This design was run with a modified .lib file in place of the original IHP SG13G2 PDK's. Gate delays, capacitances and power were changed (see the excerpt below), so these are not the results of the original IHP SG13G2. The PDK's .lef, .gds and wire RC files are unchanged.

--- config.mk ---
export PLATFORM = ihp-sg13g2
export DESIGN_NAME = log_capture_ctrl_flat
export DESIGN_NICKNAME = d
export VERILOG_FILES = /design/src/rtl/log_capture_ctrl_if.sv /design/src/rtl/log_capture_ctrl.sv /design/src/flat_wrapper.sv
export SDC_FILE = /design/constraint.sdc
export NUM_CORES = 1
export LEC_CHECK = 0
export ABC_AREA = 0
export ABC_CLOCK_PERIOD_IN_PS = 4100
export BUFFER_PORTS_ARGS = -buffer_cell sg13g2_buf_2
export CELL_PAD_IN_SITES_DETAIL_PLACEMENT = 0
export CELL_PAD_IN_SITES_GLOBAL_PLACEMENT = 1
export CORE_MARGIN = 20
export CORE_UTILIZATION = 42
export CTS_CLUSTER_DIAMETER = 60
export DETAILED_ROUTE_END_ITERATION = 8
export LIB_FILES = /design/modified/sg13g2_stdcell_typ_1p20V_25C.lib
export PLACE_DENSITY_LB_ADDON = 0.1
export SLEW_MARGIN = 40
export SYNTH_ARGS = -nofsm -noshare
export SYNTH_HDL_FRONTEND = slang
export SYNTH_SLANG_ARGS = --single-unit
--- constraint.sdc ---
create_clock -name clock -period 4.1 [get_ports clock]
set_clock_uncertainty 0.05 [all_clocks]
set_input_delay 0.82 -clock clock [delete_from_list [all_inputs] [get_ports clock]]
set_output_delay 0.82 -clock clock [all_outputs]
set_load 0.01 [all_outputs]
--- src/rtl/log_capture_ctrl_if.sv ---
`default_nettype none
// ============================================================================
// Module  : log_capture_ctrl_if
// Brief   : Register-file / DSP / BRAM signal bundle for the log capture ctrl
// Revision: 1.0
// ============================================================================
interface log_capture_ctrl_if #(
    parameter int N_ADDR = 10,
    parameter int DATA_W = 22,
    parameter int DEC_W  = 4
);
    logic              i_run_log;
    logic              i_read_log;
    logic [N_ADDR-1:0] i_addr_log_to_mem;
    logic [DATA_W-1:0] i_data;
    logic              i_data_valid;
    logic [DEC_W-1:0]  i_decim;
    logic [DATA_W-1:0] i_mem_dout;
    logic [N_ADDR-1:0] o_mem_addr;
    logic [DATA_W-1:0] o_mem_din;
    logic              o_mem_we;
    logic              o_mem_regce;
    logic [DATA_W-1:0] o_data_log;
    logic              o_rd_valid;
    logic              o_mem_full;
    logic              o_busy;

    modport slave (
        input  i_run_log, i_read_log, i_addr_log_to_mem, i_data, i_data_valid,
               i_decim, i_mem_dout,
        output o_mem_addr, o_mem_din, o_mem_we, o_mem_regce, o_data_log,
               o_rd_valid, o_mem_full, o_busy
    );

    modport master (
        output i_run_log, i_read_log, i_addr_log_to_mem, i_data, i_data_valid,
               i_decim, i_mem_dout,
        input  o_mem_addr, o_mem_din, o_mem_we, o_mem_regce, o_data_log,
               o_rd_valid, o_mem_full, o_busy
    );
endinterface
`default_nettype wire

--- src/rtl/log_capture_ctrl.sv ---
`default_nettype none
// ============================================================================
// Module  : log_capture_ctrl
// Brief   : Decimating capture of {fir_Q,fir_I} into Memlog BRAM + read-back
// Revision: 1.0
// ============================================================================
module log_capture_ctrl #(
    parameter int N_ADDR = 10,
    parameter int DATA_W = 22,
    parameter int DEC_W  = 4,
    parameter int RD_LAT = 2
) (
    input  wire logic         clock,
    input  wire logic         i_reset,
    log_capture_ctrl_if.slave bus
);
    localparam int                 c_CNT_W     = $clog2(RD_LAT + 2);
    localparam logic [N_ADDR-1:0]  c_WPTR_LAST = {N_ADDR{1'b1}};
    localparam logic [c_CNT_W-1:0] c_CNT_CAP   = c_CNT_W'(RD_LAT);

    typedef enum logic [1:0] {
        S_IDLE = 2'd0,
        S_LOG  = 2'd1,
        S_FULL = 2'd2,
        S_READ = 2'd3
    } state_t;

    state_t             r_state, w_state_nxt;
    logic               r_run_q;
    logic [N_ADDR-1:0]  r_wptr;
    logic [DEC_W-1:0]   r_dcnt, r_dec;
    logic [N_ADDR-1:0]  r_mem_addr;
    logic [DATA_W-1:0]  r_mem_din, r_data_log;
    logic               r_mem_we, r_mem_full, r_rd_valid;
    logic [c_CNT_W-1:0] r_cnt;
    logic               w_run_start, w_start, w_wr, w_addr_chg;

    assign w_run_start = bus.i_run_log & ~r_run_q;

    always_comb begin
        w_state_nxt = r_state;
        w_start     = 1'b0;
        w_wr        = 1'b0;
        case (r_state)
            S_IDLE, S_FULL: begin
                if (w_run_start) begin
                    w_state_nxt = S_LOG;
                    w_start     = 1'b1;
                end else if (bus.i_read_log) begin
                    w_state_nxt = S_READ;
                end
            end
            S_LOG: begin
                // A new run edge restarts the capture and drops this cycle's sample
                if (w_run_start) begin
                    w_start = 1'b1;
                end else if (bus.i_data_valid && (r_dcnt == '0)) begin
                    w_wr = 1'b1;
                    if (r_wptr == c_WPTR_LAST) w_state_nxt = S_FULL;
                end
            end
            S_READ: begin
                if (!bus.i_read_log) w_state_nxt = r_mem_full ? S_FULL : S_IDLE;
            end
            default: w_state_nxt = S_IDLE;
        endcase
    end

    assign w_addr_chg = (w_state_nxt == S_READ) && (bus.i_addr_log_to_mem != r_mem_addr);

    always_ff @(posedge clock or posedge i_reset) begin
        if (i_reset) r_state <= S_IDLE;
        else         r_state <= w_state_nxt;
    end

    always_ff @(posedge clock or posedge i_reset) begin
        if (i_reset) begin
            r_run_q    <= 1'b0;
            r_wptr     <= '0;
            r_dcnt     <= '0;
            r_dec      <= '0;
            r_mem_addr <= '0;
            r_mem_din  <= '0;
            r_mem_we   <= 1'b0;
            r_mem_full <= 1'b0;
            r_data_log <= '0;
            r_rd_valid <= 1'b0;
            r_cnt      <= '0;
        end else begin
            r_run_q  <= bus.i_run_log;
            r_mem_we <= w_wr;
            if (w_start) begin
                r_wptr     <= '0;
                r_dcnt     <= '0;
                r_dec      <= bus.i_decim;
                r_mem_full <= 1'b0;
            end else begin
                // Sample 0 of each group of (dec+1) valid samples is stored
                if (r_state == S_LOG && bus.i_data_valid)
                    r_dcnt <= (r_dcnt == r_dec) ? '0 : r_dcnt + 1'b1;
                if (w_wr) r_wptr <= r_wptr + 1'b1;
                if (r_state == S_FULL) r_mem_full <= 1'b1;
            end
            if (w_wr) begin
                r_mem_addr <= r_wptr;
                r_mem_din  <= bus.i_data;
            end else if (w_state_nxt == S_READ) begin
                r_mem_addr <= bus.i_addr_log_to_mem;
            end
            // Read-back: count cycles since the BRAM address settled, capture at RD_LAT
            if (r_state != S_READ || w_state_nxt != S_READ || w_addr_chg) begin
                r_cnt      <= '0;
                r_rd_valid <= 1'b0;
            end else if (r_cnt == c_CNT_CAP) begin
                r_data_log <= bus.i_mem_dout;
                r_rd_valid <= 1'b1;
                r_cnt      <= r_cnt + 1'b1;
            end else if (r_cnt < c_CNT_CAP) begin
                r_cnt <= r_cnt + 1'b1;
            end
        end
    end

    assign bus.o_mem_addr  = r_mem_addr;
    assign bus.o_mem_din   = r_mem_din;
    assign bus.o_mem_we    = r_mem_we;
    assign bus.o_mem_regce = (r_state == S_READ);
    assign bus.o_data_log  = r_data_log;
    assign bus.o_rd_valid  = r_rd_valid;
    assign bus.o_mem_full  = r_mem_full;
    assign bus.o_busy      = (r_state == S_LOG);
endmodule
`default_nettype wire

--- src/flat_wrapper.sv ---
// flat-port wrapper written by rule: the top's interface ports become plain ports
module log_capture_ctrl_flat 
#(
    parameter int N_ADDR = 10,
    parameter int DATA_W = 22,
    parameter int DEC_W  = 4,
    parameter int RD_LAT = 2
)
  (clock, i_reset, bus_i_run_log, bus_i_read_log, bus_i_addr_log_to_mem, bus_i_data, bus_i_data_valid, bus_i_decim, bus_i_mem_dout, bus_o_mem_addr, bus_o_mem_din, bus_o_mem_we, bus_o_mem_regce, bus_o_data_log, bus_o_rd_valid, bus_o_mem_full, bus_o_busy);
  log_capture_ctrl_if #(.N_ADDR(N_ADDR), .DATA_W(DATA_W), .DEC_W(DEC_W)) bus_i ();
  input  wire logic clock;
  input  wire logic i_reset;
  input wire logic [$bits(bus_i.i_run_log)-1:0] bus_i_run_log;
  input wire logic [$bits(bus_i.i_read_log)-1:0] bus_i_read_log;
  input wire logic [$bits(bus_i.i_addr_log_to_mem)-1:0] bus_i_addr_log_to_mem;
  input wire logic [$bits(bus_i.i_data)-1:0] bus_i_data;
  input wire logic [$bits(bus_i.i_data_valid)-1:0] bus_i_data_valid;
  input wire logic [$bits(bus_i.i_decim)-1:0] bus_i_decim;
  input wire logic [$bits(bus_i.i_mem_dout)-1:0] bus_i_mem_dout;
  output wire logic [$bits(bus_i.o_mem_addr)-1:0] bus_o_mem_addr;
  output wire logic [$bits(bus_i.o_mem_din)-1:0] bus_o_mem_din;
  output wire logic [$bits(bus_i.o_mem_we)-1:0] bus_o_mem_we;
  output wire logic [$bits(bus_i.o_mem_regce)-1:0] bus_o_mem_regce;
  output wire logic [$bits(bus_i.o_data_log)-1:0] bus_o_data_log;
  output wire logic [$bits(bus_i.o_rd_valid)-1:0] bus_o_rd_valid;
  output wire logic [$bits(bus_i.o_mem_full)-1:0] bus_o_mem_full;
  output wire logic [$bits(bus_i.o_busy)-1:0] bus_o_busy;
  assign bus_i.i_run_log = bus_i_run_log;
  assign bus_i.i_read_log = bus_i_read_log;
  assign bus_i.i_addr_log_to_mem = bus_i_addr_log_to_mem;
  assign bus_i.i_data = bus_i_data;
  assign bus_i.i_data_valid = bus_i_data_valid;
  assign bus_i.i_decim = bus_i_decim;
  assign bus_i.i_mem_dout = bus_i_mem_dout;
  assign bus_o_mem_addr = bus_i.o_mem_addr;
  assign bus_o_mem_din = bus_i.o_mem_din;
  assign bus_o_mem_we = bus_i.o_mem_we;
  assign bus_o_mem_regce = bus_i.o_mem_regce;
  assign bus_o_data_log = bus_i.o_data_log;
  assign bus_o_rd_valid = bus_i.o_rd_valid;
  assign bus_o_mem_full = bus_i.o_mem_full;
  assign bus_o_busy = bus_i.o_busy;
  log_capture_ctrl #(.N_ADDR(N_ADDR), .DATA_W(DATA_W), .DEC_W(DEC_W), .RD_LAT(RD_LAT)) u_core (.clock(clock), .i_reset(i_reset), .bus(bus_i));
endmodule
--- ihp-sg13g2_excerpts/config.mk ---
# From ihp-sg13g2/config.mk (excerpt)
# A value set with ?= is a default, which the design's own settings replace.
export DONT_USE_CELLS += \
sg13g2_lgcp_1 \
sg13g2_sighold \
sg13g2_slgcp_1 \
sg13g2_dfrbp_2
export MIN_ROUTING_LAYER    ?= Metal2
export MAX_ROUTING_LAYER    ?= Metal5
--- ihp-sg13g2_excerpts/tech.lef ---
# From ihp-sg13g2/lef/sg13g2_tech.lef (excerpt)
LAYER Metal2
  TYPE ROUTING ;
  DIRECTION VERTICAL ;
  PITCH 0.48 ;
  WIDTH 0.20 ;
END Metal2
LAYER Metal3
  TYPE ROUTING ;
  DIRECTION HORIZONTAL ;
  PITCH 0.42 ;
  WIDTH 0.20 ;
END Metal3
LAYER Metal4
  TYPE ROUTING ;
  DIRECTION VERTICAL ;
  PITCH 0.48 ;
  WIDTH 0.20 ;
END Metal4
LAYER Metal5
  TYPE ROUTING ;
  DIRECTION HORIZONTAL ;
  PITCH 0.42 ;
  WIDTH 0.20 ;
END Metal5
# From ihp-sg13g2/lef/sg13g2_stdcell.lef (excerpt)
SITE CoreSite
  CLASS CORE ;
  SIZE 0.48 BY 3.78 ;
END CoreSite
--- ihp-sg13g2_excerpts/setRC.tcl ---
# From ihp-sg13g2/setRC.tcl (excerpt)
# Resistance in kohm and capacitance in pF, per um of wire. Final timing uses extracted values instead.
set_layer_rc -layer Metal2 -resistance 2.53519E-03 -capacitance 1.69121E-04
set_layer_rc -layer Metal3 -resistance 1.54329E-03 -capacitance 1.82832E-04
set_layer_rc -layer Metal4 -resistance 6.31424E-04 -capacitance 1.66454E-04
set_layer_rc -layer Metal5 -resistance 6.84051E-04 -capacitance 8.57431E-05
set_wire_rc -signal -resistance 2.07259E-03 -capacitance 1.73072E-04
set_wire_rc -clock -resistance 2.48603E-03 -capacitance 1.44812E-04
--- ihp-sg13g2_excerpts/modified/cells.lib ---
/* modified .lib (not the original values) */
/* An excerpt, not the whole library; the values are the modified ones that the flow read. Cells:
   for some kinds of gate, the type with the most total area after synthesis of run 1. It also
   covers part of the worst setup path after synthesis of run 1. Some of that path's arcs have their
   delay table, with only the index points near the path's slews and loads. Of an arc's conditions,
   only those that set its delay on the path are kept. The other tables are samples, cut to their
   first index points. Other cells, attributes and tables are omitted. */
/* /design/modified/sg13g2_stdcell_typ_1p20V_25C.lib (modified) */
library (sg13g2_stdcell_typ_1p20V_25C) {
  delay_model : table_lookup;
  capacitive_load_unit (1,pf);
  leakage_power_unit : "1pW";
  time_unit : "1ns";
  voltage_unit : "1V";
  nom_voltage : 1.2;
  power_lut_template (POWER_7x7ds1) {
    variable_1 : input_transition_time;
    variable_2 : total_output_net_capacitance;
  }
  lu_table_template (TIMING_DELAY_7x7ds1) {
    variable_1 : input_net_transition;
    variable_2 : total_output_net_capacitance;
  }
  power_lut_template (passive_POWER_7x1ds1) {
    variable_1 : input_transition_time;
  }
  cell (sg13g2_a21oi_1) {
    area : 9.072;
    cell_leakage_power : 49.2251;
    pin (Y) {
      direction : "output";
      function : "!((A1*A2)+B1)";
      timing () {
        related_pin : "A1";
        timing_sense : negative_unate;
        timing_type : combinational;
        cell_rise (TIMING_DELAY_7x7ds1) {
          index_1 ("0.0186, 0.0966");
          index_2 ("0.001, 0.0234, 0.039");
          values ( \
            "0.0492557, 0.187638, 0.282173", \
            "0.0762802, 0.22172, 0.3167" \
          );
        }
      }
    }
    pin (A1) {
      direction : "input";
      capacitance : 0.00379754;
    }
    pin (A2) {
      direction : "input";
      capacitance : 0.00384236;
    }
    pin (B1) {
      direction : "input";
      capacitance : 0.00362665;
    }
  }
  cell (sg13g2_and2_1) {
    area : 9.072;
    cell_leakage_power : 86.6943;
    pin (X) {
      direction : "output";
      function : "(A*B)";
      timing () {
        related_pin : "A";
        timing_sense : positive_unate;
        timing_type : combinational;
        cell_rise (TIMING_DELAY_7x7ds1) {
          index_1 ("0.0186, 0.0966");
          index_2 ("0.001, 0.0234");
          values ( \
            "0.0629826, 0.128328", \
            "0.0935628, 0.159833" \
          );
        }
      }
    }
    pin (A) {
      direction : "input";
      capacitance : 0.00266969;
    }
    pin (B) {
      direction : "input";
      capacitance : 0.00266293;
    }
  }
  cell (sg13g2_buf_2) {
    area : 9.072;
    cell_leakage_power : 141.605;
    pin (X) {
      direction : "output";
      function : "A";
    }
    pin (A) {
      direction : "input";
      capacitance : 0.00340504;
    }
  }
  cell (sg13g2_buf_8) {
    area : 23.5872;
    pin (X) {
      direction : "output";
      function : "A";
      timing () {
        related_pin : "A";
        timing_sense : positive_unate;
        timing_type : combinational;
        cell_fall (TIMING_DELAY_7x7ds1) {
          index_1 ("0.0186, 0.0966");
          index_2 ("0.001, 0.1872, 0.312");
          values ( \
            "0.0655624, 0.133727, 0.170874", \
            "0.104206, 0.173629, 0.210838" \
          );
        }
      }
    }
    pin (A) {
      direction : "input";
      capacitance : 0.0111355;
    }
  }
  cell (sg13g2_dfrbpq_1) {
    area : 48.9888;
    cell_leakage_power : 193.996;
    pin (Q) {
      direction : "output";
      function : "IQ";
      timing () {
        related_pin : "CLK";
        timing_sense : non_unate;
        timing_type : rising_edge;
        cell_rise (TIMING_DELAY_7x7ds1) {
          index_1 ("0.0186, 0.0966");
          index_2 ("0.001, 0.0234");
          values ( \
            "0.162564, 0.230418", \
            "0.201638, 0.27009" \
          );
        }
      }
    }
    pin (CLK) {
      direction : "input";
      capacitance : 0.00340671;
      internal_power () {
        rise_power (passive_POWER_7x1ds1) {
          index_1 ("0.0186, 0.0966, 0.174");
          values ( \
            "0.00607574, 0.00586328, 0.00587779" \
          );
        }
      }
    }
    pin (D) {
      direction : "input";
      capacitance : 0.00174613;
    }
    pin (RESET_B) {
      direction : "input";
      capacitance : 0.00625659;
    }
    ff (IQ,IQN) {
      clear : "RESET_B'";
      clocked_on : "CLK";
      next_state : "D";
    }
  }
  cell (sg13g2_inv_1) {
    area : 5.4432;
    cell_leakage_power : 29.6115;
    pin (Y) {
      direction : "output";
      function : "!(A)";
      timing () {
        related_pin : "A";
        timing_sense : negative_unate;
        timing_type : combinational;
        cell_rise (TIMING_DELAY_7x7ds1) {
          index_1 ("0.0186, 0.0966, 0.174");
          index_2 ("0.001, 0.0234");
          values ( \
            "0.0269398, 0.111215", \
            "0.0521818, 0.166866", \
            "0.0647917, 0.210949" \
          );
        }
      }
    }
    pin (A) {
      direction : "input";
      capacitance : 0.00249468;
    }
  }
  cell (sg13g2_mux2_1) {
    area : 18.144;
    cell_leakage_power : 155.194;
    pin (X) {
      direction : "output";
      function : "(!S*A0)+(S*A1)";
      timing () {
        related_pin : "S";
        timing_sense : negative_unate;
        timing_type : combinational;
        when : "(A0 * !A1)";
        cell_rise (TIMING_DELAY_7x7ds1) {
          index_1 ("0.0186, 0.0966, 0.174");
          index_2 ("0.001, 0.0234, 0.039");
          values ( \
            "0.106317, 0.17002, 0.210208", \
            "0.136954, 0.200752, 0.240954", \
            "0.156007, 0.219782, 0.25991" \
          );
        }
      }
      internal_power () {
        related_pin : "S";
        rise_power (POWER_7x7ds1) {
          index_1 ("0.0186, 0.0966, 0.174");
          index_2 ("0.001, 0.0234");
          values ( \
            "0.00535529, 0.00557985", \
            "0.0053014, 0.00551457", \
            "0.005283, 0.00545439" \
          );
        }
      }
    }
    pin (A0) {
      direction : "input";
      capacitance : 0.00289177;
    }
    pin (A1) {
      direction : "input";
      capacitance : 0.00299999;
    }
    pin (S) {
      direction : "input";
      capacitance : 0.00525232;
    }
  }
  cell (sg13g2_nand4_1) {
    area : 10.8864;
    cell_leakage_power : 55.8588;
    pin (Y) {
      direction : "output";
      function : "!(A*B*C*D)";
      timing () {
        related_pin : "D";
        timing_sense : negative_unate;
        timing_type : combinational;
        cell_fall (TIMING_DELAY_7x7ds1) {
          index_1 ("0.0186, 0.0966");
          index_2 ("0.001, 0.0234, 0.039");
          values ( \
            "0.131071, 0.412206, 0.605834", \
            "0.171895, 0.458176, 0.652374" \
          );
        }
      }
    }
    pin (A) {
      direction : "input";
      capacitance : 0.00315813;
    }
    pin (B) {
      direction : "input";
      capacitance : 0.00331137;
    }
    pin (C) {
      direction : "input";
      capacitance : 0.00333198;
    }
    pin (D) {
      direction : "input";
      capacitance : 0.00329927;
    }
  }
  cell (sg13g2_nor2_1) {
    area : 7.2576;
    cell_leakage_power : 38.1448;
    pin (Y) {
      direction : "output";
      function : "!(A+B)";
    }
    pin (A) {
      direction : "input";
      capacitance : 0.00331434;
    }
    pin (B) {
      direction : "input";
      capacitance : 0.00318178;
    }
  }
  cell (sg13g2_nor4_2) {
    area : 21.7728;
    pin (Y) {
      direction : "output";
      function : "!(A+B+C+D)";
      timing () {
        related_pin : "A";
        timing_sense : negative_unate;
        timing_type : combinational;
        cell_rise (TIMING_DELAY_7x7ds1) {
          index_1 ("0.174, 0.3294");
          index_2 ("0.001, 0.0468, 0.078");
          values ( \
            "0.153314, 0.431654, 0.616906", \
            "0.175937, 0.465974, 0.651832" \
          );
        }
      }
    }
    pin (A) {
      direction : "input";
      capacitance : 0.00627718;
    }
    pin (B) {
      direction : "input";
      capacitance : 0.0062317;
    }
    pin (C) {
      direction : "input";
      capacitance : 0.00618255;
    }
    pin (D) {
      direction : "input";
      capacitance : 0.00603203;
    }
  }
  cell (sg13g2_o21ai_1) {
    area : 9.072;
    cell_leakage_power : 68.3856;
    pin (Y) {
      direction : "output";
      function : "!((A1+A2)*B1)";
      timing () {
        related_pin : "A1";
        timing_sense : negative_unate;
        timing_type : combinational;
        cell_rise (TIMING_DELAY_7x7ds1) {
          index_1 ("0.0186, 0.0966, 0.174");
          index_2 ("0.001, 0.0234");
          values ( \
            "0.0735256, 0.24599", \
            "0.104883, 0.281635", \
            "0.125272, 0.312142" \
          );
        }
      }
    }
    pin (A1) {
      direction : "input";
      capacitance : 0.00293325;
    }
    pin (A2) {
      direction : "input";
      capacitance : 0.00290632;
    }
    pin (B1) {
      direction : "input";
      capacitance : 0.00279238;
    }
  }
  cell (sg13g2_or4_1) {
    area : 14.5152;
    cell_leakage_power : 79.4298;
    pin (X) {
      direction : "output";
      function : "(A+B+C+D)";
      timing () {
        related_pin : "A";
        timing_sense : positive_unate;
        timing_type : combinational;
        cell_rise (TIMING_DELAY_7x7ds1) {
          index_1 ("0.0186, 0.0966, 0.174");
          index_2 ("0.001, 0.0234, 0.039");
          values ( \
            "0.0965965, 0.196183, 0.259368", \
            "0.158201, 0.257569, 0.320775", \
            "0.200771, 0.301904, 0.36488" \
          );
        }
      }
    }
    pin (A) {
      direction : "input";
      capacitance : 0.00225143;
    }
    pin (B) {
      direction : "input";
      capacitance : 0.00217252;
    }
    pin (C) {
      direction : "input";
      capacitance : 0.00214402;
    }
    pin (D) {
      direction : "input";
      capacitance : 0.00207259;
    }
  }
  cell (sg13g2_xnor2_1) {
    area : 14.5152;
    cell_leakage_power : 124.651;
    pin (Y) {
      direction : "output";
      function : "!(A^B)";
      timing () {
        related_pin : "A";
        timing_sense : positive_unate;
        timing_type : combinational;
        when : "B";
        cell_rise (TIMING_DELAY_7x7ds1) {
          index_1 ("0.0186, 0.0966");
          index_2 ("0.001, 0.0234");
          values ( \
            "0.073654, 0.142312", \
            "0.104949, 0.174602" \
          );
        }
      }
      internal_power () {
        related_pin : "B";
        rise_power (POWER_7x7ds1) {
          index_1 ("0.0186, 0.0966");
          index_2 ("0.001, 0.0234");
          values ( \
            "0.00636373, 0.00633728", \
            "0.00609398, 0.0062201" \
          );
        }
      }
    }
    pin (A) {
      direction : "input";
      capacitance : 0.00567801;
    }
    pin (B) {
      direction : "input";
      capacitance : 0.00513919;
    }
  }
}
Results with the modified .lib:
# After elaboration in Yosys (flattened, before gate mapping)
# Index checks and enable logic that the tools add are counted.
# op_classes
n_addsub,3
order_cmp,1
eq_ne,10
mux,27
bitwise_logic,3
reduce_logical,16
# op_table
cell,n
$mux W10,4
$mux W2,10
$mux W4,3
$add A10 B1 Y10 const B,1
$eq A10 B10 Y1 const B,1
$ne A10 B10 Y1,1
$reduce_bool A2 Y1,5
$mux W1,9
$eq A2 B2 Y1 const B,4
$pmux W2 S3,1
$add A4 B1 Y4 const B,1
$eq A4 B4 Y1,1
$logic_not A4 Y1,1
$ne A2 B2 Y1 const B,2
$logic_and A1 B1 Y1,3
$reduce_bool A3 Y1,1
$reduce_or A3 Y1,1
$add A2 B1 Y2 const B,1
$eq A2 B1 Y1 const B,1
$logic_not A2 Y1,1
$logic_or A1 B1 Y1,2
$lt A2 B2 Y1 const B,1
$not A1 Y1,2
$reduce_and A2 Y1,1
other kinds (2),2
# totals
reg_bits,80
out_inout_bits,59
wordCells,72

# Depth between registers and ports, before layout
# Gate-level depths: netlist of run 1.
# logic_depth
word_depth,10
ltp_mapped,7

# Least setup slack after synthesis of run 1
# Ideal clock, no wire load.
# synth_timing
kind,input to register
from,in bus_i_addr_log_to_mem[1]
to,reg u_core.r_data_log[0] (netlist: u_core.bus.o_data_log[0])
setup_ns,0.123
t_arrival_ns,1.903
t_required_ns,3.927
setup_slack_ns,2.024
stages,7
path_cell_list,xnor2_1 > nand4_1 > nor4_2 > nand4_1 > buf_2 > buf_8 > mux2_1
# synth_via
elab_chain_cells,5
# synth_rtl
item,line,source
start: declaration,flat_wrapper.sv:15,input wire logic [$bits(bus_i.i_addr_log_to_mem)-1:0] bus_i_addr_log_to_mem;
$ne A10 B10 Y1,log_capture_ctrl.sv:69,assign w_addr_chg = (w_state_nxt == S_READ) && (bus.i_addr_log_to_mem != r_mem_addr);
$logic_and A1 B1 Y1,log_capture_ctrl.sv:69,
$logic_or A1 B1 Y1,log_capture_ctrl.sv:111,if (r_state != S_READ || w_state_nxt != S_READ || w_addr_chg) begin
$not A1 Y1 (no line),--,
$reduce_and A2 Y1 (no line),--,
end signal: assignment,log_capture_ctrl.sv:115,r_data_log <= bus.i_mem_dout;
end: declaration,log_capture_ctrl.sv:33,"logic [DATA_W-1:0] r_mem_din, r_data_log;"
# Every way passes these cells.
# A chain may end at the register's enable or synchronous reset.

# Worst setup path after layout of run 1
# layout_timing
from,in bus_i_data_valid
to,reg u_core.r_wptr[3]
# layout_via
elab_chain_cells,5
# layout_rtl
item,line,source
start: declaration,flat_wrapper.sv:17,input wire logic [$bits(bus_i.i_data_valid)-1:0] bus_i_data_valid;
$logic_and A1 B1 Y1,log_capture_ctrl.sv:57,end else if (bus.i_data_valid && (r_dcnt == '0)) begin
$mux W1,log_capture_ctrl.sv:57,
$mux W1,log_capture_ctrl.sv:55,if (w_run_start) begin
$mux W1,log_capture_ctrl.sv:44,case (r_state)
$reduce_bool A2 Y1 (no line),--,
end signal: assignment,log_capture_ctrl.sv:101,if (w_wr) r_wptr <= r_wptr + 1'b1;
end: declaration,log_capture_ctrl.sv:30,logic [N_ADDR-1:0] r_wptr;
# Every way passes these cells.

# Use of the excerpt's cells after synthesis of run 1
# synth_cell_usage
lib_cell,n,area_um2
dfrbpq_1,80,3919.1
mux2_1,67,1215.6
xnor2_1,15,217.7
nor2_1,14,101.6
nand4_1,8,87.1
o21ai_1,8,72.6
buf_2,6,54.4
buf_8,2,47.2
nor4_2,2,43.5
inv_1,7,38.1
a21oi_1,3,27.2
and2_1,2,18.1
or4_1,1,14.5
other types (15),51,524.3
all cells,266,6381.2

# Cell delays on the worst setup path before layout of run 1
# Ideal clock, no wire load.
# synth_path_start
kind,input to register
input_arrival_ns,0.8200
# synth_path_arcs
lib_cell,pins,edge_in_out,input_transition_ns,fanout,load_pF,arc_delay_ns,out_arrival_ns
xnor2_1,A -> Y,rise -> rise,0.0000,1,0.0034,0.0736,0.8936
nand4_1,D -> Y,rise -> fall,0.0700,1,0.0064,0.2259,1.1196
nor4_2,A -> Y,fall -> rise,0.1775,2,0.0067,0.1886,1.3082
nand4_1,C -> Y,rise -> fall,0.1354,1,0.0034,0.2107,1.5188
buf_2,A -> X,fall -> fall,0.1392,4,0.0323,0.1603,1.6791
buf_8,A -> X,fall -> fall,0.0662,10,0.0520,0.1080,1.7871
mux2_1,S -> X,fall -> rise,0.0376,1,0.0017,0.1159,1.9030
# synth_path_end
t_arrival_ns,1.9030
t_required_ns,3.9274
setup_slack_ns,2.0244

Results with the modified .lib:
==> results of run 1 <==
[registers in the layout, summed over array words and instances, names as in the netlist, 2 cells and up]
register / count
u_core.r_dec: 4
u_core.r_state: 2
u_core.bus.o_data_log: 22
u_core.r_cnt: 2
u_core.r_wptr: 10
u_core.bus.o_mem_addr: 10
u_core.bus.o_mem_din: 22
u_core.r_dcnt: 4
[critical path: stages]
cell and delay, ns:
buf_2 0.07, nand3b_1 0.34, nor3_1 0.69, buf_2 0.31
nand4_1 0.26, xor2_1 0.15, nor2_1 0.06
[cell usage in the layout, fill, tap and decap left out, drive strengths merged, types with 4 or more instances in the layout]
| master | instances |
|---|---|
| nor2b | 5 |
| mux2 | 67 |
| nand3 | 4 |
| dfrbpq | 80 |
| o21ai | 8 |
| nor2 | 15 |
| xor2 | 9 |
| nand4 | 8 |
| xnor2 | 15 |
| buf | 160 |
| inv | 7 |
| nor3 | 8 |
| nand2 | 11 |
[layer usage]
| metal | vias up | global-route usage, % | part of all wire (%) | wire (um) |
|---|---|---|---|---|
| Metal1 | 1298 | - | - | - |
| Metal2 | 1065 | 15.5 | 53 | 6500 |
| Metal3 | 18 | 10.4 | 46 | 5640 |
| Metal4 | 0 | 0 | 0.39 | 48 |
| Metal5 | - | 0 | 0 | 0 |
[cell type report]
cell class              count  area (um^2)
fillers                   778         6480
repair buffers            143         1260
clock buffers              17          392
multi-input cells         170         2320
inverters                   7         38.1
flip-flops and latches     80         3920
[cell families (layout without fill, tap and decap cells)]
group | count (synthesis) | in the layout
flops | 80 | 80
mux | 67 | 67
simple gates | 63 | 63
xor+xnor | 24 | 24
compound gates | 16 | 16
buf+inv | 16 | 167
[report_power, final]
| group | internal [mW] | total [mW] | switching, mW |
|---|---|---|---|
| Clock | 0.205 | 0.436 | 0.230 |
| Combinational | 0.141 | 0.296 | 0.155 |
| Sequential | 0.697 | 0.769 | 0.0715 |
| Total | 1.04 | 1.50 | 0.457 |
[worst paths after layout]
path	from	end	cells after the start
worst max register to register	u_core.r_state[0]	u_core.r_wptr[3]	6
worst max-delay path	bus_i_data_valid	u_core.r_wptr[3]	7
min in group asynchronous	i_reset	u_core.bus.o_data_log[6]	2
worst min register to register	u_core.bus.o_mem_din[9]	u_core.bus.o_mem_din[9]	1
worst min-delay path	u_core.bus.o_mem_din[9]	u_core.bus.o_mem_din[9]	1
max in group asynchronous	i_reset	u_core.r_state[0]	5
==> summary.txt, run 1 <==
Routing
  • Drt first pass iters: 4
  • Routed Antenna Nets: 0
  • 1st-iter DRT viols: 84
  • Via count: about 2,400
  • Wirelength per Cell: 29.2 um
  • Drt total wl: 12,200 um
  • Residual DRC: 0
  • Via/cell ratio: between 5 and 6

Logic synthesis
  • Post-synth top area share: between 60% and 70%
  • Cell area after synthesis: ~6400 um^2
  • YS warnings: 1
  • Mux contribution to synthesized area: approximately a fifth
  • Most frequent cells after synthesis: dfrbpq_1, mux2_1, xnor2_1
  • Synthesized flop and latch total: 80
  • Synth unique cells: 28
  • Compound-Gate Fraction of Synth Area: about 2.5%
  • Syn nets: 329
  • Post-synthesis simple-gate area fraction: about 9.2%
  • Cell taking the most area after synthesis: dfrbpq_1
  • Main combinational cell family by area after synthesis: multiplexers
  • Synth Instances: approximately 270
  • XOR/XNOR share of the synthesized area: approximately 5.5%
  • Post-synth top flop: dfrbpq_1
  • Post-synthesis sequential area ratio: just over 60%
  • Post-Syn Area per Cell: about 24 um^2
  • Main area contributors after synthesis: dfrbpq_1, mux2_1, xnor2_1
  • Most frequent cell after synthesis: dfrbpq_1

Pwr
  • Tot Pwr: around 1.5 mW
  • Pwr dens: between 150 and 200 nW/um^2
  • Worst vdd ir: between 2 and 2.5 mV
  • Static leakage: about 220 nW

Clocking
  • CTS tree: done
  • CTS resizes: 0
  • Post-CTS Setup Bufs: 0
  • Maximum clock path buffer count: 2
  • Post-cts hold buffer count: 0
  • Num CTS Buffers: 17
  • Latest clock arrival within the worst-skew pair: 0.39 ns
  • Number of H-tree levels: 4
  • TritonCTS Sinks: 80
  • Root buffer cell: buf_4
  • Clock-pin slew on the worst setup and hold paths: around 0.040 ns

STA
  • Final setup viols: 0
  • RSZ-0062 raised after global routing: false
  • Pins over their fanout limit: 1
  • Slack of the critical path: between 1.5 and 2 ns
  • Final period util: slightly above 60%
  • Fin crit period: between 2 and 2.5 ns
  • WHS: around 0.27 ns
  • Final hold violations: 0
  • Slew margin rel.: between 60% and 70%
  • Final max-slew violation count: 0
  • Worst-Margin Slew: between 0.7 and 0.8 ns
  • Max Fclk: 401 MHz
  • Final TNS setup: 0 ns

Floorplanning
  • Core Area: about 14,000 um^2
  • Die area: between 20,000 and 30,000 um^2
  • Ports: 122
  • Num rows: 31
  • DIE HEIGHT: around 160 um
  • # Taps: 0
  • Starting density of the core: between 40 and 50%
  • Die width: about 160 um

Setup path
  • Critical path class: in2reg
  • CP required: 4.31 ns
  • CP startpoint kind: input port
  • Flop2flop setup slack: between 1.5 and 2 ns
  • Crit path DAT: between 2 and 3 ns
  • Capturing element type of the critical path: flop
  • Critical-path maximum fanout: 8

Placed design
  • DPL Wire Length: 9700 um
  • # port buffers: ~120
  • Area after DPL: 7530 um^2
  • Placed insts: 400
  • GP Congestion: 0.494
  • Setup WS pre-CTS: roughly 1.2 ns

Global route
  • Largest net degree at the start of global routing: 17
  • Gr usage total: ~6.3%
  • Initial antenna violation count: 0
  • Vias in the first global route: ~2,600
  • Global route overflow: 0
  • First-pass GRT wire length: 18,200 um

Final layout
  • Final Util: 55.0%
  • Post-route design area: about 7900 um^2
  • Non-Filler Instances: roughly 420
  • Share of cells above drive strength 1: about a third
  • Net count, final: between 400 and 500
  • Area delta synth->final: 24.2%
  • N_diodes: 0

Worst hold path
  • Hold Path Class: reg2reg

Run
  • Max_cap viols: 0

Run status
  • Failing checks: max-fanout violations
  • Status: finished with violations
Power figures use the tool's default switching activity.
==> run 2: changes to the inputs <==
- ABC_AREA: 0 -> 1
- ABC_CLOCK_PERIOD_IN_PS: 4100 -> 2060
- CORE_UTILIZATION: 42 -> 37
- clock period: 4.1 -> 2.06 ns (I/O delays scaled with it)
Results with the modified .lib:
==> run 2 against run 1 <==
  * Synthesized area up 10%
  * Global-route usage rose by 0.16 points
  * Clock-buffer cell count unchanged
  * Cell area grew 10%
  * Critical endpoint is now u_core.bus.o_data_log[17]
  * Largest cell class unchanged
  * Worst setup slack got worse by 1.4 ns
  * Critical path type is now reg2reg
  * The flow still finishes with violations (max-fanout violations)
  * Total power is 120% higher
  * Register-to-register slack got worse by 1.6 ns
  * Non-clock buffer count up 22
  * First-iteration DRC count increased by 7.1%
  * Critical path depth up 2
==> summary.txt, run 2 <==
Final layout
  • Most common cell after layout, fill and taps aside: buf_2
  • Area delta synth->final: 24.2%
  • Final Util: 48.1%
  • Net count, final: 637
  • N_diodes: 0
  • Most frequent cells in the layout: buf_2, dfrbpq_1, inv_1
  • Share of cells above drive strength 1: between 30% and 40%

Floorplanning
  • Starting density of the core: roughly two fifths
  • Die area: approximately 32,000 um^2
  • Core Area: between 15,000 and 20,000 um^2
  • DIE HEIGHT: approximately 180 um
  • Die width: 178 um
  • Num rows: 35
  • Ports: ~120
  • # Taps: 0

Routing
  • Residual DRC: 0
  • Drt first pass iters: 4
  • 1st-iter DRT viols: 90
  • Via/cell ratio: between 5 and 6
  • Drt total wl: 15,000 um
  • Routed Antenna Nets: 0
  • Via count: roughly 3,100
  • Wirelength per Cell: 26.2 um

Global route
  • Largest net degree at the start of global routing: 17
  • Global route overflow: 0
  • Gr usage total: under 10%
  • Vias in the first global route: 3,384
  • Initial antenna violation count: 0
  • First-pass GRT wire length: roughly 23,000 um

Clocking
  • Maximum clock path buffer count: 2
  • Post-cts hold buffer count: 0
  • CTS tree: done
  • Num CTS Buffers: 17
  • Root buffer cell: buf_4
  • Latest clock arrival within the worst-skew pair: about 0.39 ns
  • CTS resizes: 0
  • Post-CTS Setup Bufs: 0
  • TritonCTS Sinks: 80
  • Clock-pin slew on the worst setup and hold paths: 0.04 ns
  • Number of H-tree levels: 4

Run
  • Max_cap viols: 0

STA
  • Worst-Margin Slew: about 0.36 ns
  • Max Fclk: roughly 540 MHz
  • Final setup viols: 0
  • Fin crit period: roughly 1.8 ns
  • Pins over their fanout limit: 1
  • Final TNS setup: 0 ns
  • RSZ-0062 raised after global routing: false
  • Final period util: approximately 90%
  • WHS: about 0.070 ns
  • Slew margin rel.: about 86%
  • Final hold violations: 0
  • Final max-slew violation count: 0

Run status
  • Status: finished with violations
  • Failing checks: max-fanout violations

Placed design
  • # port buffers: 121
  • DPL Wire Length: ~12,000 um
  • GP Congestion: 0.518

Setup path
  • CP required: 2.28 ns
  • Crit path DAT: about 2.1 ns
  • Capturing element type of the critical path: flop
  • CP startpoint kind: flop
  • Critical-path maximum fanout: 8
  • Critical path class: reg2reg

Logic synthesis
  • Main combinational cell family by area after synthesis: simple AND/OR/NAND/NOR gates
  • Most frequent cells after synthesis: dfrbpq_1, inv_1, nor2_1
  • Mux contribution to synthesized area: under 10%
  • Post-synthesis sequential area ratio: between 50% and 60%
  • Post-synth top flop: dfrbpq_1
  • Compound-Gate Fraction of Synth Area: between 5 and 6%
  • Post-Syn Area per Cell: around 17 um^2
  • Most frequent cell after synthesis: dfrbpq_1
  • Post-synthesis simple-gate area fraction: about 22%
  • Syn nets: roughly 470
  • YS warnings: 1
  • XOR/XNOR share of the synthesized area: under 10%
  • Synth Instances: between 400 and 500
  • Synth unique cells: 28
  • Post-synth top area share: a little under three fifths
  • Cell taking the most area after synthesis: dfrbpq_1
  • Synthesized flop and latch total: 80
  • Main area contributors after synthesis: dfrbpq_1, mux2_1, inv_1
  • Cell area after synthesis: around 7000 um^2

Worst hold path
  • Hold Path Class: in2reg

Pwr
  • Worst vdd ir: 7.87 mV
  • Pwr dens: between 300 and 400 nW/um^2
  • Static leakage: around 300 nW
==> run 2: cell families (layout without fill, tap and decap cells) <==
logic type,count (synthesis),count (layout)
XOR/XNOR,9,9
AND/OR/NAND/NOR,157,157
AO/OA/AOI/OAI,43,43
multiplexers,26,26
flip-flops,80,80
buffers and inverters,90,257
==> run 2: critical path, cell delays in order, from the launching register on <==
cell and delay, ns:
dfrbpq_1 0.22, nand2_2 0.14, nor4_2 0.18, nand3_1 0.31
nor2_2 0.17, nor4_2 0.07, nor3_2 0.30, buf_8 0.19
nor2b_2 0.04, nor2_2 0.05
==> run 2: metal layers <==
| metal | global-route usage [%] | vias to the layer above | wire [um] |
|---|---|---|---|
| Metal1 | - | 1697 | - |
| Metal5 | 0 | - | 30 |
| Metal4 | 0 | 2 | 102 |
| Metal2 | 14.8 | 1403 | 7350 |
| Metal3 | 11.5 | 21 | 7530 |
==> run 2: power breakdown <==
| part | internal, mW | switching [mW] | total [mW] |
|---|---|---|---|
| combinational | 0.371 | 0.493 | 0.865 |
| clock | 0.408 | 0.466 | 0.875 |
| sequential | 1.44 | 0.189 | 1.63 |
| total | 2.22 | 1.15 | 3.37 |
==> run 2: final timing paths <==
path                             startpoint                   endpoint  slack (ns)  depth (start not counted)
max                        u_core.r_wptr[0]  u_core.bus.o_data_log[17]        0.21                          9
min                           bus_i_run_log             u_core.r_run_q        0.07                          1
max reg2reg                u_core.r_wptr[0]  u_core.bus.o_data_log[17]        0.21                          9
min reg2reg                 u_core.r_cnt[0]            u_core.r_cnt[0]        0.26                          1
max in group asynchronous           i_reset   u_core.bus.o_data_log[7]        1.15                          4
min in group asynchronous           i_reset    u_core.bus.o_mem_din[1]        0.27                          2
==> run 2: through the flow <==
step | instance area (um^2) | setup WS [ns] | total power, mW | std cells
CTS | 8730 | 0.215 | 3.42 | 572
global placement | 8340 | 0.153 | 2.51 | 555
global route | 8730 | 0.0594 | 3.60 | 572
detailed placement | 8340 | 0.0943 | 2.52 | 555
floorplan | 7040 | 0.242 | 2.09 | 405
finish | 8730 | 0.212 | 3.37 | 572
==> run 2: layout make-up <==
class                           count  area (um^2)
Fill cell                        1091         9430
Inverter                           75          426
Clock buffer                       17          392
Timing Repair Buffer              165         1470
Sequential cell                    80         3920
Multi-Input combinational cell    235         2530
==> run 3: changes to the inputs <==
- CORE_MARGIN: 20 -> 22
- RECOVER_POWER: unset -> 50
Results with the modified .lib:
==> run 3 against run 2 <==
  * The run still ends with max-fanout violations unresolved
  * Clock power down 0.9%
  * Maximum frequency up 1.9%
  * Sequential power about the same
  * Worst setup slack better by 0.035 ns
  * Clock-buffer cell count unchanged
  * Via count down 0.29%
  * Non-clock buffer count down 1
  * Global-route usage down 0.29 points
==> summary.txt, run 3 (synthesized netlist as in run 2, its figures left out) <==
Run status
  • Status: finished with violations
  • Failing checks: max-fanout violations

STA
  • Slew margin rel.: between 80% and 90%
  • Final TNS setup: 0 ns
  • Final period util: about 90%
  • Max Fclk: between 500 and 600 MHz
  • Pins over their fanout limit: 1
  • Worst-Margin Slew: 0.328 ns
  • Final setup viols: 0
  • RSZ-0062 raised after global routing: false
  • Final hold violations: 0
  • Final max-slew violation count: 0
  • Fin crit period: around 1.8 ns

Setup path
  • Critical path class: reg2reg
  • Crit path DAT: roughly 2 ns
  • CP required: about 2.3 ns
  • Critical-path maximum fanout: 8
  • R2R Path Start: u_core.r_wptr[0]
  • CP startpoint: u_core.r_wptr[0]
  • CP startpoint kind: flop
  • Capturing element type of the critical path: flop

Pwr
  • Static leakage: about 310 nW
  • Pwr dens: between 300 and 400 nW/um^2
  • Power share of the combinational group: ~26%
  • P_sw: ~1.1 mW
  • Internal power: about 2.2 mW
  • Clock network power share: around a quarter
  • Switching Fraction: about a third
  • Worst vdd ir: ~7.8 mV
  • Sequential power share: 48.5%

Global route
  • Global route overflow: 0
  • Largest net degree at the start of global routing: 17
  • Initial antenna violation count: 0
  • First-pass GRT wire length: between 20,000 and 25,000 um
  • Vias in the first global route: between 3,000 and 4,000
  • Gr usage total: a little over 6%

Clocking
  • TritonCTS Sinks: 80
  • Clock-pin slew on the worst setup and hold paths: around 0.040 ns
  • Root buffer cell: buf_4
  • Num CTS Buffers: 17
  • Latest clock arrival within the worst-skew pair: between 0.3 and 0.4 ns
  • Maximum clock path buffer count: 2
  • CTS resizes: 0
  • CTS tree: done
  • Number of H-tree levels: 4

Final layout
  • Area delta synth->final: 23.3%
  • Non-Filler Instances: 571
  • Most common cell after layout, fill and taps aside: buf_2
  • Net count, final: ~640
  • Most frequent cells in the layout: buf_2, dfrbpq_1, inv_1
  • N_diodes: 0
  • Share of cells above drive strength 1: 30.5%

Routing
  • Via count: roughly 3,100
  • Routed Antenna Nets: 0
  • Drt total wl: 14,800 um
  • Wire length on Metal3: between 7000 and 8000 um
  • Routed wl Metal4: approximately 84 um
  • 1st-iter DRT viols: about 110
  • Post-route Metal2 wirelength: between 7000 and 8000 um
  • Highest Signal Layer: Metal4
  • Drt first pass iters: 4
  • Via/cell ratio: about 5.5
  • Wirelength per Cell: between 20 and 30 um
  • Residual DRC: 0

Placed design
  • # port buffers: 121
  • Placed insts: 553
  • GP Congestion: between 0.5 and 0.6
  • DPL Wire Length: about 12,000 um

Floorplanning
  • Ports: around 120
  • # Taps: 0
  • Die area: approximately 33,000 um^2
  • Num rows: 36
  • Core Area: between 15,000 and 20,000 um^2
  • Die width: roughly 180 um
  • DIE HEIGHT: about 180 um
  • Starting density of the core: around 38%

Run
  • Max_cap viols: 0

Worst hold path
  • Hold path startpoint: bus_i_run_log
  • Hold Path Class: in2reg
-- run 3: what timing repair did --
item,CTS,global route
hold buffers,0,0
setup endpoints to repair,0,7
setup buffers,0,1
-- run 3: power groups by stage --
stage / clock network (mW) / logic [mW] / registers, mW
after floorplan: 0 / 0.433 / 1.66
after global placement: 0 / 0.888 / 1.62
after detailed placement: 0 / 0.881 / 1.64
after CTS: 0.892 / 0.889 / 1.62
after global routing: 0.950 / 0.955 / 1.66
final: 0.867 / 0.855 / 1.62
-- run 3: layout make-up --
type / instances / area, um^2
Inverter: 75 / 425
Clock buffer: 17 / 392
Fill cell: 1149 / 10100
Multi-Input combinational cell: 235 / 2530
Sequential cell: 80 / 3920
Timing Repair Buffer: 164 / 1410
-- run 3: path summary, 6_finish.rpt --
path,end,cells past startpoint,slack (ns)
hold / removal,u_core.r_run_q,1,0.06
hold reg to reg,u_core.r_cnt[0],1,0.26
setup / recovery,u_core.r_cnt[1],11,0.25
max in group asynchronous,u_core.r_wptr[6],4,1.06
min in group asynchronous,u_core.bus.o_mem_din[1],2,0.29
setup reg to reg,u_core.r_cnt[1],11,0.25
-- run 3: per-stage QoR --
step	power (mW)	area, um^2	worst slack, ns	hold slack (ns)	utilization, %
floorplan	2.09	7040	0.242	0.229	-
global placement	2.51	8330	0.137	0.241	44.4
detailed placement	2.52	8330	0.110	0.248	44.4
CTS	3.41	8720	0.191	0.0365	46.5
global route	3.56	8670	0.0507	0.0368	46.3
finish	3.34	8670	0.247	0.0644	46.3
-- run 3: metal layers --
metal | GRT usage, % | vias up
Metal5 | 0 | -
Metal4 | 0 | 0
Metal3 | 11.2 | 25
Metal2 | 13.8 | 1391
Metal1 | - | 1698
-- run 3: critical path, cell delays in order (launching register included) --
cell      delay [ns]
dfrbpq_1        0.22
nand2_2         0.16
nor4_2          0.17
nand3_1         0.20
buf_2           0.13
nor2_2          0.10
nor4_2          0.07
buf_1           0.14
buf_1           0.18
nor2_1          0.09
inv_1           0.09
a21oi_1         0.08
